**config.mk**
```make
export PLATFORM = asap7
export DESIGN_NAME = alu_exec
export DESIGN_NICKNAME = d
export VERILOG_FILES = /design/src/rtl/alu_pkg.sv /design/src/rtl/alu_comb.sv /design/src/rtl/alu_exec.sv
export SDC_FILE = /design/constraint.sdc
export NUM_CORES = 1
export LEC_CHECK = 0
export ABC_AREA = 0
export BUFFER_PORTS_ARGS = -buffer_cell BUFx2_ASAP7_75t_R
export CAP_MARGIN = 20
export CORE_ASPECT_RATIO = 0.9
export CORE_UTILIZATION = 40
export CORNER = WC
export CTS_BUF_LIST = BUFx4_ASAP7_75t_R
export CTS_CLUSTER_DIAMETER = 40
export CTS_CLUSTER_SIZE = 25
export DETAILED_ROUTE_END_ITERATION = 8
export PLACE_DENSITY = 0.68
export SLEW_MARGIN = 20
export SYNTH_ARGS = -nofsm -noshare
export SYNTH_HDL_FRONTEND = slang
export SYNTH_HIERARCHICAL = 1
export SYNTH_MINIMUM_KEEP_SIZE = 0
export SYNTH_SLANG_ARGS = --single-unit
export TNS_END_PERCENT = 30
```
**constraint.sdc**
```tcl
# times in ps, capacitances in fF
create_clock -name clk -period 750 [get_ports clk]
set_input_delay 0 -clock clk [delete_from_list [all_inputs] [get_ports clk]]
set_output_delay 0 -clock clk [all_outputs]
set_load 5 [all_outputs]
```
**src/rtl/alu_pkg.sv**
```systemverilog
// Shared ALU definitions: operation codes, FSM state encoding and decode helpers.
// The instruction decoder and the execute stage both import this package.
package alu_pkg;

  localparam logic [3:0] ALU_ADD  = 4'd0;
  localparam logic [3:0] ALU_SUB  = 4'd1;
  localparam logic [3:0] ALU_XOR  = 4'd2;
  localparam logic [3:0] ALU_OR   = 4'd3;
  localparam logic [3:0] ALU_AND  = 4'd4;
  localparam logic [3:0] ALU_SLL  = 4'd5;
  localparam logic [3:0] ALU_SRL  = 4'd6;
  localparam logic [3:0] ALU_SRA  = 4'd7;
  localparam logic [3:0] ALU_SLT  = 4'd8;
  localparam logic [3:0] ALU_SLTU = 4'd9;

  localparam int SHAMT_W = 5;
  localparam int TAG_W   = 5;

  typedef enum logic [1:0] {
    ST_IDLE  = 2'd0,
    ST_SHIFT = 2'd1,
    ST_DONE  = 2'd2
  } alu_state_t;

  // True for the three ops that go through the serial shifter
  function automatic logic is_shift_op(input logic [3:0] op);
    return (op == ALU_SLL) || (op == ALU_SRL) || (op == ALU_SRA);
  endfunction

endpackage

```
**src/rtl/alu_comb.sv**
```systemverilog
// Single-cycle ALU datapath: add/sub, bitwise logic and set-less-than.
// Shift codes and unused codes give zero here; shifts are handled serially
// by the execute stage.
module alu_comb
  import alu_pkg::*;
#(
  parameter int XLEN = 32
) (
  input  logic [3:0]      alu_ctrl,
  input  logic [XLEN-1:0] src_a,
  input  logic [XLEN-1:0] src_b,
  output logic [XLEN-1:0] result
);

  // Select the operation; add/sub wrap naturally at XLEN bits
  always_comb begin
    result = '0;
    case (alu_ctrl)
      ALU_ADD:  result = src_a + src_b;
      ALU_SUB:  result = src_a - src_b;
      ALU_XOR:  result = src_a ^ src_b;
      ALU_OR:   result = src_a | src_b;
      ALU_AND:  result = src_a & src_b;
      ALU_SLT:  result = {{(XLEN-1){1'b0}}, ($signed(src_a) < $signed(src_b))};
      ALU_SLTU: result = {{(XLEN-1){1'b0}}, (src_a < src_b)};
      default:  result = '0;
    endcase
  end

endmodule

```
**src/rtl/alu_exec.sv**
```systemverilog
// ALU execute stage with valid/ready handshakes on both sides.
// Single-cycle ops finish one cycle after accept; shifts walk one bit per
// cycle through a serial shifter held in the result register.
module alu_exec
  import alu_pkg::*;
#(
  parameter int XLEN = 32
) (
  input  logic              clk,
  input  logic              rst,
  input  logic              in_valid,
  output logic              in_ready,
  input  logic [3:0]        alu_ctrl,
  input  logic [XLEN-1:0]   src_a,
  input  logic [XLEN-1:0]   src_b,
  input  logic [TAG_W-1:0]  rd_addr,
  output logic              out_valid,
  input  logic              out_ready,
  output logic [XLEN-1:0]   result,
  output logic [TAG_W-1:0]  out_rd_addr,
  output logic              busy
);

  alu_state_t          state;
  logic [3:0]          op_q;
  logic [SHAMT_W-1:0]  sh_cnt;
  logic                sign_q;
  logic [XLEN-1:0]     result_q;
  logic [TAG_W-1:0]    rd_q;
  logic                out_valid_q;
  logic                busy_q;

  logic [XLEN-1:0]     comb_result;
  logic [XLEN-1:0]     shift_next;
  logic [SHAMT_W-1:0]  shamt;
  logic                accept;

  alu_comb #(.XLEN(XLEN)) u_comb (
    .alu_ctrl (alu_ctrl),
    .src_a    (src_a),
    .src_b    (src_b),
    .result   (comb_result)
  );

  assign shamt       = src_b[SHAMT_W-1:0];
  assign in_ready    = (state == ST_IDLE) || ((state == ST_DONE) && out_ready);
  assign accept      = in_valid && in_ready;
  assign out_valid   = out_valid_q;
  assign busy        = busy_q;
  assign result      = result_q;
  assign out_rd_addr = rd_q;

  // One-bit step of the serial shifter; SRA refills with the captured sign
  always_comb begin
    shift_next = result_q;
    case (op_q)
      ALU_SLL: shift_next = {result_q[XLEN-2:0], 1'b0};
      ALU_SRL: shift_next = {1'b0, result_q[XLEN-1:1]};
      ALU_SRA: shift_next = {sign_q, result_q[XLEN-1:1]};
      default: shift_next = result_q;
    endcase
  end

  // Control FSM with registered out_valid/busy; a DONE-state accept starts the next op with no bubble
  always_ff @(posedge clk) begin
    if (rst) begin
      state       <= ST_IDLE;
      op_q        <= ALU_ADD;
      sh_cnt      <= '0;
      sign_q      <= 1'b0;
      result_q    <= '0;
      rd_q        <= '0;
      out_valid_q <= 1'b0;
      busy_q      <= 1'b0;
    end else begin
      case (state)
        ST_IDLE, ST_DONE: begin
          if (accept) begin
            op_q   <= alu_ctrl;
            rd_q   <= rd_addr;
            sign_q <= src_a[XLEN-1];
            if (is_shift_op(alu_ctrl) && (shamt != '0)) begin
              state       <= ST_SHIFT;
              result_q    <= src_a;
              sh_cnt      <= shamt;
              busy_q      <= 1'b1;
              out_valid_q <= 1'b0;
            end else begin
              state       <= ST_DONE;
              result_q    <= is_shift_op(alu_ctrl) ? src_a : comb_result;
              busy_q      <= 1'b0;
              out_valid_q <= 1'b1;
            end
          end else if ((state == ST_DONE) && out_ready) begin
            state       <= ST_IDLE;
            out_valid_q <= 1'b0;
          end
        end
        ST_SHIFT: begin
          result_q <= shift_next;
          sh_cnt   <= sh_cnt - 1'b1;
          if (sh_cnt == 1) begin
            state       <= ST_DONE;
            busy_q      <= 1'b0;
            out_valid_q <= 1'b1;
          end
        end
        default: begin
          state       <= ST_IDLE;
          out_valid_q <= 1'b0;
          busy_q      <= 1'b0;
        end
      endcase
    end
  end

endmodule

```
==> results of run 1 <==
cells in the mapped netlist, drive strengths merged (2+ instances only):
| master | count | area, um^2 |
|---|---|---|
| AND2 | 109 | 9.59 |
| AND3 | 58 | 5.21 |
| AND4 | 78 | 7.96 |
| AND5 | 2 | 0.233 |
| AO21 | 111 | 9.71 |
| AO211 | 36 | 8.40 |
| AO22 | 6 | 0.787 |
| AO221 | 73 | 10.6 |
| AO222 | 8 | 1.40 |
| AO31 | 12 | 2.80 |
| AO32 | 45 | 5.25 |
| AOI21 | 31 | 3.62 |
| AOI211 | 5 | 0.875 |
| AOI22 | 4 | 0.583 |
| AOI221 | 5 | 1.02 |
| BUF | 145 | 11.6 |
| DFFHQN | 50 | 14.6 |
| FA | 3 | 0.612 |
| INV | 122 | 5.80 |
| MAJ | 52 | 6.82 |
| NAND2 | 51 | 4.52 |
| NAND3 | 3 | 0.481 |
| NOR2 | 40 | 3.56 |
| NOR3 | 2 | 0.321 |
| OA21 | 47 | 4.80 |
| OA211 | 44 | 5.13 |
| OA31 | 7 | 1.53 |
| OAI21 | 20 | 2.33 |
| OAI22 | 6 | 0.875 |
| OR2 | 26 | 2.27 |
| OR3 | 22 | 1.92 |
| OR4 | 13 | 1.37 |
| OR5 | 6 | 0.714 |
| XNOR2 | 39 | 6.25 |
| XOR2 | 30 | 4.81 |
report_power, final:
part	internal, mW	switching (mW)
Combinational	0.0888	0.108
Clock	0.0106	0.0202
Sequential	0.0699	0.00338
Total	0.169	0.131
cell type report:
class | instances | area (um^2) | share of cell area [%]
sequential | 50 | 14.6 | 9.36
clock buffer | 5 | 0.510 | 0.327
clock inverter | 3 | 0.204 | 0.131
timing repair buffer | 186 | 13.8 | 8.83
inverter | 122 | 5.80 | 3.72
multi-input combinational | 998 | 117 | 75.1
tap | 134 | 3.91 | 2.51
per-layer routing:
layer	vias to the layer above	global-route usage (%)
M7	-	0
M6	0	0
M5	0	2.49
M4	132	3.04
M3	1215	21.7
M2	7310	27.4
M1	4973	-
repair_timing:
item | 4_1_cts | 5_1_grt
gates resized for setup | 0 | 0
setup buffers | 0 | 0
hold buffers | 28 | 0
hold endpoints to repair | 15 | 0
cell families after synthesis:
| family | Yosys count | share of synthesized area, % |
|---|---|---|
| AOI/OAI and AO/OA | 464 | 40.5 |
| xor gates and xnor gates | 69 | 7.42 |
| adders and majority gates | 55 | 4.99 |
| buffers and inverters | 267 | 11.7 |
| DFF | 50 | 9.78 |
| and+or+nand+nor | 410 | 25.6 |
per-stage QoR:
step	hold slack [ps]	instances	instance area [um^2]	setup slack (ps)	power, mW
4_1_cts	0.162	1498	156	115	0.300
3_5_place_dp	46.7	1462	153	26.7	0.269
3_3_place_gp	46.2	1460	153	30.5	0.268
6_report	3.50	1498	156	112	0.302
5_1_grt	2.49	1498	156	94.8	0.311
2_1_floorplan	14.7	1315	149	29.8	0.241
flip-flops by register name, indices dropped and copies added (netlist names):
| name | flops |
|---|---|
| sign_q | 1 |
| busy | 1 |
| sh_cnt | 5 |
| out_rd_addr | 5 |
| op_q | 4 |
| result | 32 |
| state | 2 |
worst max path at each step:
stage | start | end | slack (ps) | depth (start not counted)
finish | src_b[2] | result[31]$_SDFFE_PP0P_ | 112 | 15
CTS | src_b[2] | result[31]$_SDFFE_PP0P_ | 115 | 15
floorplan | src_b[14] | result[31]$_SDFFE_PP0P_ | 30 | 15
global placement | src_a[2] | result[31]$_SDFFE_PP0P_ | 30 | 15
detailed placement | src_a[2] | result[31]$_SDFFE_PP0P_ | 27 | 15
global route | src_b[2] | result[31]$_SDFFE_PP0P_ | 95 | 15
critical path: cells and delay by family:
kind            cells  cell delay, ps
simple gates        2              85
fa+ha+maj           2             105
buf+inv             2              70
compound gates      9             457
==> flow_summary_export.csv, run 1 <==
group,metric,value,unit
run,drv_cap,0,
worst_setup_path,cpMaxStageDelayCell,"AO222x2",
synthesis,synth_seq_cells,50,
routing,via_count,13630,
timing,finalCritPeriodShare,85.1,%
worst_setup_path,path_class,"input pin to register",
cells_and_area,drive_above_1_share,47.4,%
routing,totalWireLength,4440,um
floorplanning,die_area,454,um^2
clock_tree,numCtsBuffers,5,
routing,first_pass_iters,6,
timing,fmax,1570,MHz
synthesis,syn_inst,1315,
grt,grt_overflow,0,
worst_setup_path,path_cells,"BUFx2, BUFx2, OR2x2, AO222x2, OA211x2, OA21x2, OA21x2, OA21x2, MAJx2, FAx1, AO222x2, AO21x1, OR3x1, AO221x1, AO32x1",
floorplanning,initial_core_util,40.6,%
worst_setup_path,required,834,ps
placed_design,gp_congestion,0.631,
cells_and_area,mostFrequentLayoutCell,"BUFx2",
timing,finClkSkew,6.05,ps
routing,route.m3.wl,2020,um
floorplanning,core,367,um^2
cells_and_area,final_cell_mix,"180 x BUFx2, 111 x AO21x1, 108 x AND2x2",
timing,grt_setup_unrepaired,"false",
clock_tree,htreeDepth,2,
floorplanning,die_x,22.4,um
worst_setup_path,rr_endpoint,"sh_cnt[0]$_SDFFE_PP0P_",
synthesis,synth_top_flop_cell,"DFFHQNx1",
worst_setup_path,cp.arrival,722,ps
placed_design,io_buffers,116,
cells_and_area,final_util,42.4,%
clock_tree,clock_sinks,50,
clock_tree,clockBufferDepth,2,
clock_tree,ctsRootBufferMaster,"BUFx4",
floorplanning,fp.dieH,20.3,um
placed_design,dp_hpwl,3450,um
synthesis,avgSynthCellArea,0.113,um^2
cells_and_area,fin_nets,1443,
clock_tree,clk_latency,86,ps
routing,via_per_inst,9.10,
routing,route.detailed.wl_per_inst,2.96,um
timing,setup_violations,0,
hold_path,holdPathEnd,"op_q[0]$_SDFFE_PP0P_",
routing,wl_m2,1620,um
worst_setup_path,r2r_cells,4,
synthesis,synth.yosys.seq_area_share,9.78,%
timing,timing.setup.tns,0,ps
timing,finalHoldViolCount,0,
synthesis,async_flop_share,0,%
timing,finalMaxSlewViolations,0,
routing,ant_nets,0,
hold_path,whs_path_depth,3,
worst_setup_path,slowest_delay,71,ps
floorplanning,fp-row-count,67,
grt,grt_pass1_vias,11716,
clock_tree,cts_tree,"done",
worst_setup_path,crit_path_max_fanout,10,
grt,grtUsageTotal,11.3,%
routing,highest-signal-layer,"M5",
worst_setup_path,reg2reg_slack,285,ps
routing,drc_errors,0,
hold_path,min_path_type,"input pin to register",
cells_and_area,fillers,1905,
pwr,leakage,1770,nW
cells_and_area,syn2layout_area_growth,4.55,%
floorplanning,num_io_pins,117,
grt,grt_pass1_wl,6550,um
worst_setup_path,worstReg2RegStart,"state[0]$_SDFFE_PP0P_",
grt,grt_max_degree,39,
hold_path,min_from,"in_valid",
pwr,p_per_area,1940,nW/um^2
synthesis,syn_area,149,um^2
worst_setup_path,cp-end-kind,"register",
worst_setup_path,crit_path_frequent_cell,"OA21x2",
worst_setup_path,worstSetupStartpointType,"input pin",
timing,slew_headroom,23.5,%
synthesis,synth_fp_nets,1395,
timing,tightestPinTransition,245,ps
routing,drtIter0Drc,487,
routing,wl_m4,644,um
outcome,outcome,"completed",
clock_tree,clk_pin_slew,42,ps
synthesis,yosysWarnings,33,
cells_and_area,antennaDiodeCount,0,
synthesis,synth_cell_types,50,
pwr,vdd_drop_max,1.04,mV
timing,min_period,638,ps
No activity file was read; power rests on OpenSTA's default activity.
==> inputs of run 2 (changes only) <==
--- a/config.mk
+++ b/config.mk
@@ -8,14 +8,16 @@
 export ABC_AREA = 0
 export BUFFER_PORTS_ARGS = -buffer_cell BUFx2_ASAP7_75t_R
 export CAP_MARGIN = 20
-export CORE_ASPECT_RATIO = 0.9
-export CORE_UTILIZATION = 40
+export CELL_PAD_IN_SITES_DETAIL_PLACEMENT = 0
+export CELL_PAD_IN_SITES_GLOBAL_PLACEMENT = 1
+export CORE_ASPECT_RATIO = 0.75
+export CORE_UTILIZATION = 48
 export CORNER = WC
 export CTS_BUF_LIST = BUFx4_ASAP7_75t_R
 export CTS_CLUSTER_DIAMETER = 40
 export CTS_CLUSTER_SIZE = 25
 export DETAILED_ROUTE_END_ITERATION = 8
-export PLACE_DENSITY = 0.68
+export PLACE_DENSITY = 0.93
 export SLEW_MARGIN = 20
 export SYNTH_ARGS = -nofsm -noshare
 export SYNTH_HDL_FRONTEND = slang
==> run 2 against run 1 <==
Utilization up 8.1 points. Hold slack improved by 3.5 ps. Global-route usage up 1.6 points. Sequential share of layout area about the same. Critical path type unchanged. Cell area is 0.52% lower. First-iteration DRC count rose by 4.9%.
==> flow_summary_export.csv, run 2 (same netlist as run 1, synthesis figures left out) <==
group,metric,value,unit
outcome,outcome,"completed",
pwr,p_comb_share,65.1,%
placed_design,io_buffers,116,
placed_design,gp_congestion,0.675,
clock_tree,ctsRootBufferMaster,"BUFx4",
floorplanning,fp-row-count,56,
placed_design,dp_hpwl,3300,um
routing,wl_m4,702,um
pwr,power_switching,0.131,mW
worst_setup_path,worstSetupStartpointType,"input pin",
clock_tree,postCtsSetupRepairBufs,0,
clock_tree,clk_latency,87,ps
grt,grtUsageTotal,12.9,%
routing,via_per_inst,9.25,
hold_path,holdPathEnd,"state[1]$_SDFFE_PP0P_",
floorplanning,die_x,22.4,um
routing,drc_errors,0,
timing,slew_headroom,22.5,%
worst_setup_path,slowest_delay,71,ps
hold_path,whs_path_depth,4,
placed_design,dp_cells,1434,
clock_tree,clock_sinks,50,
clock_tree,cts_resized,0,
cells_and_area,fin_nets,1442,
pwr,p_per_area,1960,nW/um^2
worst_setup_path,reg2reg_slack,218,ps
routing,first_pass_iters,4,
pwr,p_int,0.171,mW
clock_tree,clockBufferDepth,2,
worst_setup_path,cp-end-kind,"register",
cells_and_area,final_cell_mix,"181 x BUFx2, 111 x AO21x1, 108 x AND2x2",
routing,route.detailed.wl_per_inst,2.92,um
floorplanning,num_io_pins,117,
worst_setup_path,cp_num_buf_inv,2,
pwr,pwr-share-seq,24.4,%
grt,grt_pass1_vias,11839,
timing,grt_setup_unrepaired,"false",
worst_setup_path,path_class,"input pin to register",
clock_tree,cts_tree,"done",
pwr,pwr-share-clk,10.5,%
timing,finClkSkew,6.25,ps
worst_setup_path,required,833,ps
routing,ant_nets,0,
timing,setup_violations,0,
cells_and_area,antennaDiodeCount,0,
worst_setup_path,path_cells,"BUFx2, INVx1, OR2x2, AO222x2, OA211x2, OA21x2, OA21x2, OA21x2, MAJx2, FAx1, AO222x2, AO21x1, OR3x1, AO221x1, AO32x1",
cells_and_area,largest_reg_flops,32,
clock_tree,clk_pin_slew,40,ps
clock_tree,numCtsBuffers,5,
routing,drtIter0Drc,511,
cells_and_area,drive_above_1_share,47.4,%
worst_setup_path,crit_path_frequent_cell,"OA21x2",
timing,timing.setup.tns,0,ps
grt,grt_max_degree,39,
worst_setup_path,cp.arrival,716,ps
pwr,leakage,1770,nW
floorplanning,fp.dieH,17.3,um
worst_setup_path,path_delay_family,"compound AO/OA/AOI/OAI gates",
timing,min_period,633,ps
cells_and_area,fin_cells,1475,
cells_and_area,mostFrequentLayoutCell,"BUFx2",
clock_tree,htreeDepth,2,
pwr,p_sw_share,43.1,%
floorplanning,initial_core_util,48.6,%
worst_setup_path,crit_path_max_fanout,6,
grt,grt_pass1_wl,6430,um
hold_path,min_from,"out_ready",
timing,tightestPinTransition,248,ps
timing,finalCritPeriodShare,84.5,%
floorplanning,core,307,um^2
run,drv_cap,0,
routing,totalWireLength,4310,um
worst_setup_path,worstReg2RegStart,"state[1]$_SDFFE_PP0P_",
grt,grt_overflow,0,
timing,finalMaxSlewViolations,0,
routing,route.m3.wl,1910,um
worst_setup_path,r2r_cells,5,
routing,wl_m2,1540,um
clock_tree,holdBufCountCts,32,
worst_setup_path,rr_endpoint,"result[7]$_SDFFE_PP0P_",
routing,via_count,13651,
timing,fmax,1580,MHz
pwr,vdd_drop_max,1.17,mV
worst_setup_path,cpMaxStageDelayCell,"AO222x2",
floorplanning,die_area,386,um^2
cells_and_area,syn2layout_area_growth,4.00,%
timing,finalHoldViolCount,0,
hold_path,min_path_type,"input pin to register",
==> run 2: changes by cell type in the layout (fill, tap and decap cells not counted), sizes merged <==
cell,change
INV,-1
==> run 2: area by class of cell <==
class | count | area, um^2
clock buffer | 6 | 0.612
timing repair buffer | 185 | 13.6
sequential | 50 | 14.6
fill | 1584 | 152
inverter | 122 | 5.80
multi-input combinational | 998 | 117
clock inverter | 2 | 0.117
tap | 112 | 3.27
==> run 2: worst max-delay path by stage <==
stage / startpoint / end / slack [ps] / cells after the start
2_1_floorplan: src_b[14] / result[31]$_SDFFE_PP0P_ / 30 / 15
3_3_place_gp: src_a[2] / result[31]$_SDFFE_PP0P_ / 35 / 15
3_5_place_dp: src_a[2] / result[31]$_SDFFE_PP0P_ / 28 / 15
4_1_cts: src_a[2] / result[31]$_SDFFE_PP0P_ / 121 / 15
5_1_grt: src_a[2] / result[31]$_SDFFE_PP0P_ / 111 / 15
6_report: src_a[2] / result[31]$_SDFFE_PP0P_ / 117 / 15
==> run 2: per-layer routing <==
layer	global-route usage (%)	vias up
M7	0	-
M6	0	0
M5	2.73	2
M4	3.63	119
M3	24.2	1316
M2	32.1	7243
M1	-	4971
==> run 2: per-stage QoR <==
stage / setup slack (ps) / utilization [%] / cell area [um^2] / total power [mW] / hold slack, ps
2_1_floorplan: 29.8 / - / 149 / 0.241 / 14.7
3_3_place_gp: 35.1 / 49.5 / 152 / 0.266 / 44.9
3_5_place_dp: 28.4 / 49.5 / 152 / 0.268 / 45.5
4_1_cts: 121 / 50.5 / 155 / 0.300 / 2.10
5_1_grt: 111 / 50.5 / 155 / 0.312 / 2.62
6_report: 117 / 50.5 / 155 / 0.303 / 7.03
==> run 2: worst reg2reg max path: cells and delay by family (launching register included) <==
family,cells,stage delay [ps]
AOI/OAI and AO/OA,2,118
buffers and inverters,2,203
DFF,1,157
and+or+nand+nor,1,35
==> run 2: power by group through the flow <==
stage               logic, mW  registers (mW)  clock network, mW
CTS                     0.194          0.0740             0.0319
finish                  0.197          0.0741             0.0319
global placement        0.190          0.0766                  0
detailed placement      0.191          0.0766                  0
floorplan               0.166          0.0754                  0
global route            0.203          0.0743             0.0340
==> inputs of run 3 (changes only) <==
--- a/config.mk
+++ b/config.mk
@@ -5,7 +5,7 @@
 export SDC_FILE = /design/constraint.sdc
 export NUM_CORES = 1
 export LEC_CHECK = 0
-export ABC_AREA = 0
+export ABC_AREA = 1
 export BUFFER_PORTS_ARGS = -buffer_cell BUFx2_ASAP7_75t_R
 export CAP_MARGIN = 20
 export CELL_PAD_IN_SITES_DETAIL_PLACEMENT = 0
==> constraint.sdc (replaced) <==
# times in ps, capacitances in fF
create_clock -name clk -period 590 [get_ports clk]
set_input_delay 0 -clock clk [delete_from_list [all_inputs] [get_ports clk]]
set_output_delay 0 -clock clk [all_outputs]
set_load 5 [all_outputs]
==> run 3 against run 2 <==
Count of clock-buffer cells in the layout unchanged. Register-to-register slack worse by 100 ps. Cell count up 30%. Global-route usage up 0.54 points. Sequential cell count unchanged. Clock skew up 0.30 ps. Die area up 8.7%. Largest power group unchanged.
==> flow_summary_export.csv, run 3 <==
group,metric,value,unit
worst_setup_path,path_class,"input pin to register",
cells_and_area,syn2layout_area_growth,13.3,%
floorplanning,die_x,23.3,um
pwr,vdd_drop_max,1.42,mV
cells_and_area,drive_above_1_share,32.2,%
cells_and_area,final_cell_mix,"296 x BUFx2, 263 x AOI21x1, 216 x NAND2x1",
grt,grt_overflow,0,
pwr,p_per_area,2390,nW/um^2
synthesis,synth.yosys.seq_area_share,8.91,%
placed_design,gp_congestion,0.664,
routing,totalWireLength,4640,um
worst_setup_path,cp.arrival,579,ps
worst_setup_path,cp-end-kind,"register",
run,drv_cap,0,
timing,tightestPinTransition,238,ps
routing,first_pass_iters,4,
worst_setup_path,required,674,ps
synthesis,synth_cell_types,38,
timing,finClkSkew,6.55,ps
timing,timing.setup.tns,0,ps
timing,finalMaxSlewViolations,0,
hold_path,whs_path_depth,5,
synthesis,async_flop_share,0,%
timing,slew_headroom,25.5,%
clock_tree,clock_sinks,50,
worst_setup_path,worstSetupStartpointType,"input pin",
floorplanning,fp-row-count,58,
clock_tree,cts_tree,"done",
grt,grt_pass1_vias,13196,
timing,min_period,495,ps
floorplanning,fp.dieH,18.0,um
worst_setup_path,r2r_cells,7,
floorplanning,num_io_pins,117,
cells_and_area,mostFrequentLayoutCell,"BUFx2",
clock_tree,clk_pin_slew,45,ps
worst_setup_path,crit_path_max_fanout,3,
synthesis,synthTopCellsByCount,"263 x AOI21x1, 217 x NAND2x1, 212 x INVx1",
timing,fmax,2020,MHz
synthesis,synth.area.top_cells,"AOI21x1 19%, OAI21x1 13%, NAND2x1 12%, DFFHQNx1 8.9%, NOR2x1 8.8%",
timing,grt_setup_unrepaired,"false",
synthesis,avgSynthCellArea,0.105,um^2
floorplanning,core,333,um^2
routing,ant_nets,0,
floorplanning,die_area,419,um^2
synthesis,yosysMostFrequentCell,"AOI21x1",
routing,drc_errors,0,
clock_tree,clockBufferDepth,2,
cells_and_area,largest_reg_flops,32,
synthesis,yosysTopAreaCell,"AOI21x1",
grt,grt_max_degree,41,
synthesis,synth_seq_cells,50,
synthesis,syn_area,164,um^2
pwr,total_power,0.444,mW
clock_tree,numCtsBuffers,5,
hold_path,min_path_type,"input pin to register",
grt,grtUsageTotal,13.4,%
timing,setup_violations,0,
routing,drtIter0Drc,245,
synthesis,synth_top_flop_cell,"DFFHQNx1",
cells_and_area,antennaDiodeCount,0,
cells_and_area,fin_nets,1885,
clock_tree,ctsRootBufferMaster,"BUFx4",
grt,grt_pass1_wl,7110,um
synthesis,synth_fp_nets,1634,
clock_tree,clk_latency,90,ps
worst_setup_path,reg2reg_slack,113,ps
routing,route.detailed.wl_per_inst,2.41,um
routing,via_per_inst,7.65,
placed_design,io_buffers,116,
timing,finalHoldViolCount,0,
synthesis,yosysWarnings,33,
placed_design,dp_hpwl,3890,um
outcome,outcome,"completed",
routing,via_count,14703,
clock_tree,htreeDepth,2,
synthesis,syn_inst,1554,
floorplanning,initial_core_util,49.1,%
synthesis,yosysTopAreaCellShare,18.7,%
timing,finalCritPeriodShare,84.0,%
pwr,leakage,2030,nW
[run 3: final cells by class]
type / instances / area [um^2]
Clock buffer: 6 / 0.612
Multi-Input combinational cell: 1206 / 132
Sequential cell: 50 / 14.6
Tap cell: 116 / 3.38
Clock inverter: 2 / 0.117
Timing Repair Buffer: 318 / 24.1
Inverter: 224 / 10.1
Fill cell: 1860 / 148
[run 3: critical path: stages]
cell	delay [ps]
BUFx2	28
XOR2x2	55
NOR2x1	38
NAND2x2	37
NOR2x1	31
AND2x4	36
INVx2	10
OAI21x1	17
AOI221x1	36
FAx1	79
NAND2x1	29
AND3x1	40
OA21x2	35
OAI21x1	19
OAI21x1	17
AOI21x1	26
NOR2x1	25
AOI21x1	16
[run 3: final timing paths]
path                                from                 endpoint
setup / recovery               src_a[18]  result[31]$_SDFFE_PP0P_
hold / removal                 src_a[27]  result[27]$_SDFFE_PP0P_
setup reg to reg   state[1]$_SDFFE_PP0P_  result[19]$_SDFFE_PP0P_
hold reg to reg   sh_cnt[2]$_SDFFE_PP0P_   sh_cnt[2]$_SDFFE_PP0P_
[run 3: through the flow]
| step | std cells | util [%] | setup slack, ps | hold WS, ps | cell area (um^2) |
|---|---|---|---|---|---|
| 4_1_cts | 1919 | 55.5 | 99.6 | 0.0201 | 185 |
| 3_5_place_dp | 1874 | 54.5 | 1.07 | 32.3 | 181 |
| 2_1_floorplan | 1554 | - | 0.0193 | -8.68 | 164 |
| 5_1_grt | 1922 | 55.6 | 77.8 | 2.53 | 185 |
| 3_3_place_gp | 1874 | 54.5 | 7.51 | 32.7 | 181 |
| 6_report | 1922 | 55.6 | 94.6 | 2.34 | 185 |
[run 3: kinds of logic after synthesis]
family / count (synthesis) / share of synthesized area [%]
buffers and inverters: 298 / 10.4
adder cells (fa/ha/maj): 21 / 1.82
AO/OA/AOI/OAI: 598 / 42.0
AND/OR/NAND/NOR: 517 / 30.0
XOR/XNOR: 70 / 6.86
flip-flops: 50 / 8.91
[run 3: per-layer routing]
metal / global-route usage (%) / vias up / wire (um) / share of wire (%)
M7: 0 / - / 0 / 0
M6: 0 / 0 / 0 / 0
M5: 1.37 / 0 / 84 / 1.8
M4: 4.77 / 108 / 794 / 17
M3: 25.1 / 1202 / 2070 / 45
M2: 34.0 / 7794 / 1690 / 36
M1: - / 5599 / - / -
[run 3: what timing repair did]
action	CTS	global route
resized for setup	0	0
hold buffers	37	1
hold endpoints to repair	18	1
setup buffers	0	0
[run 3: power breakdown]
part           switching, mW  internal (mW)  total (mW)
clock                 0.0267         0.0151      0.0418
sequential           0.00466         0.0885      0.0933
combinational          0.192          0.115       0.309
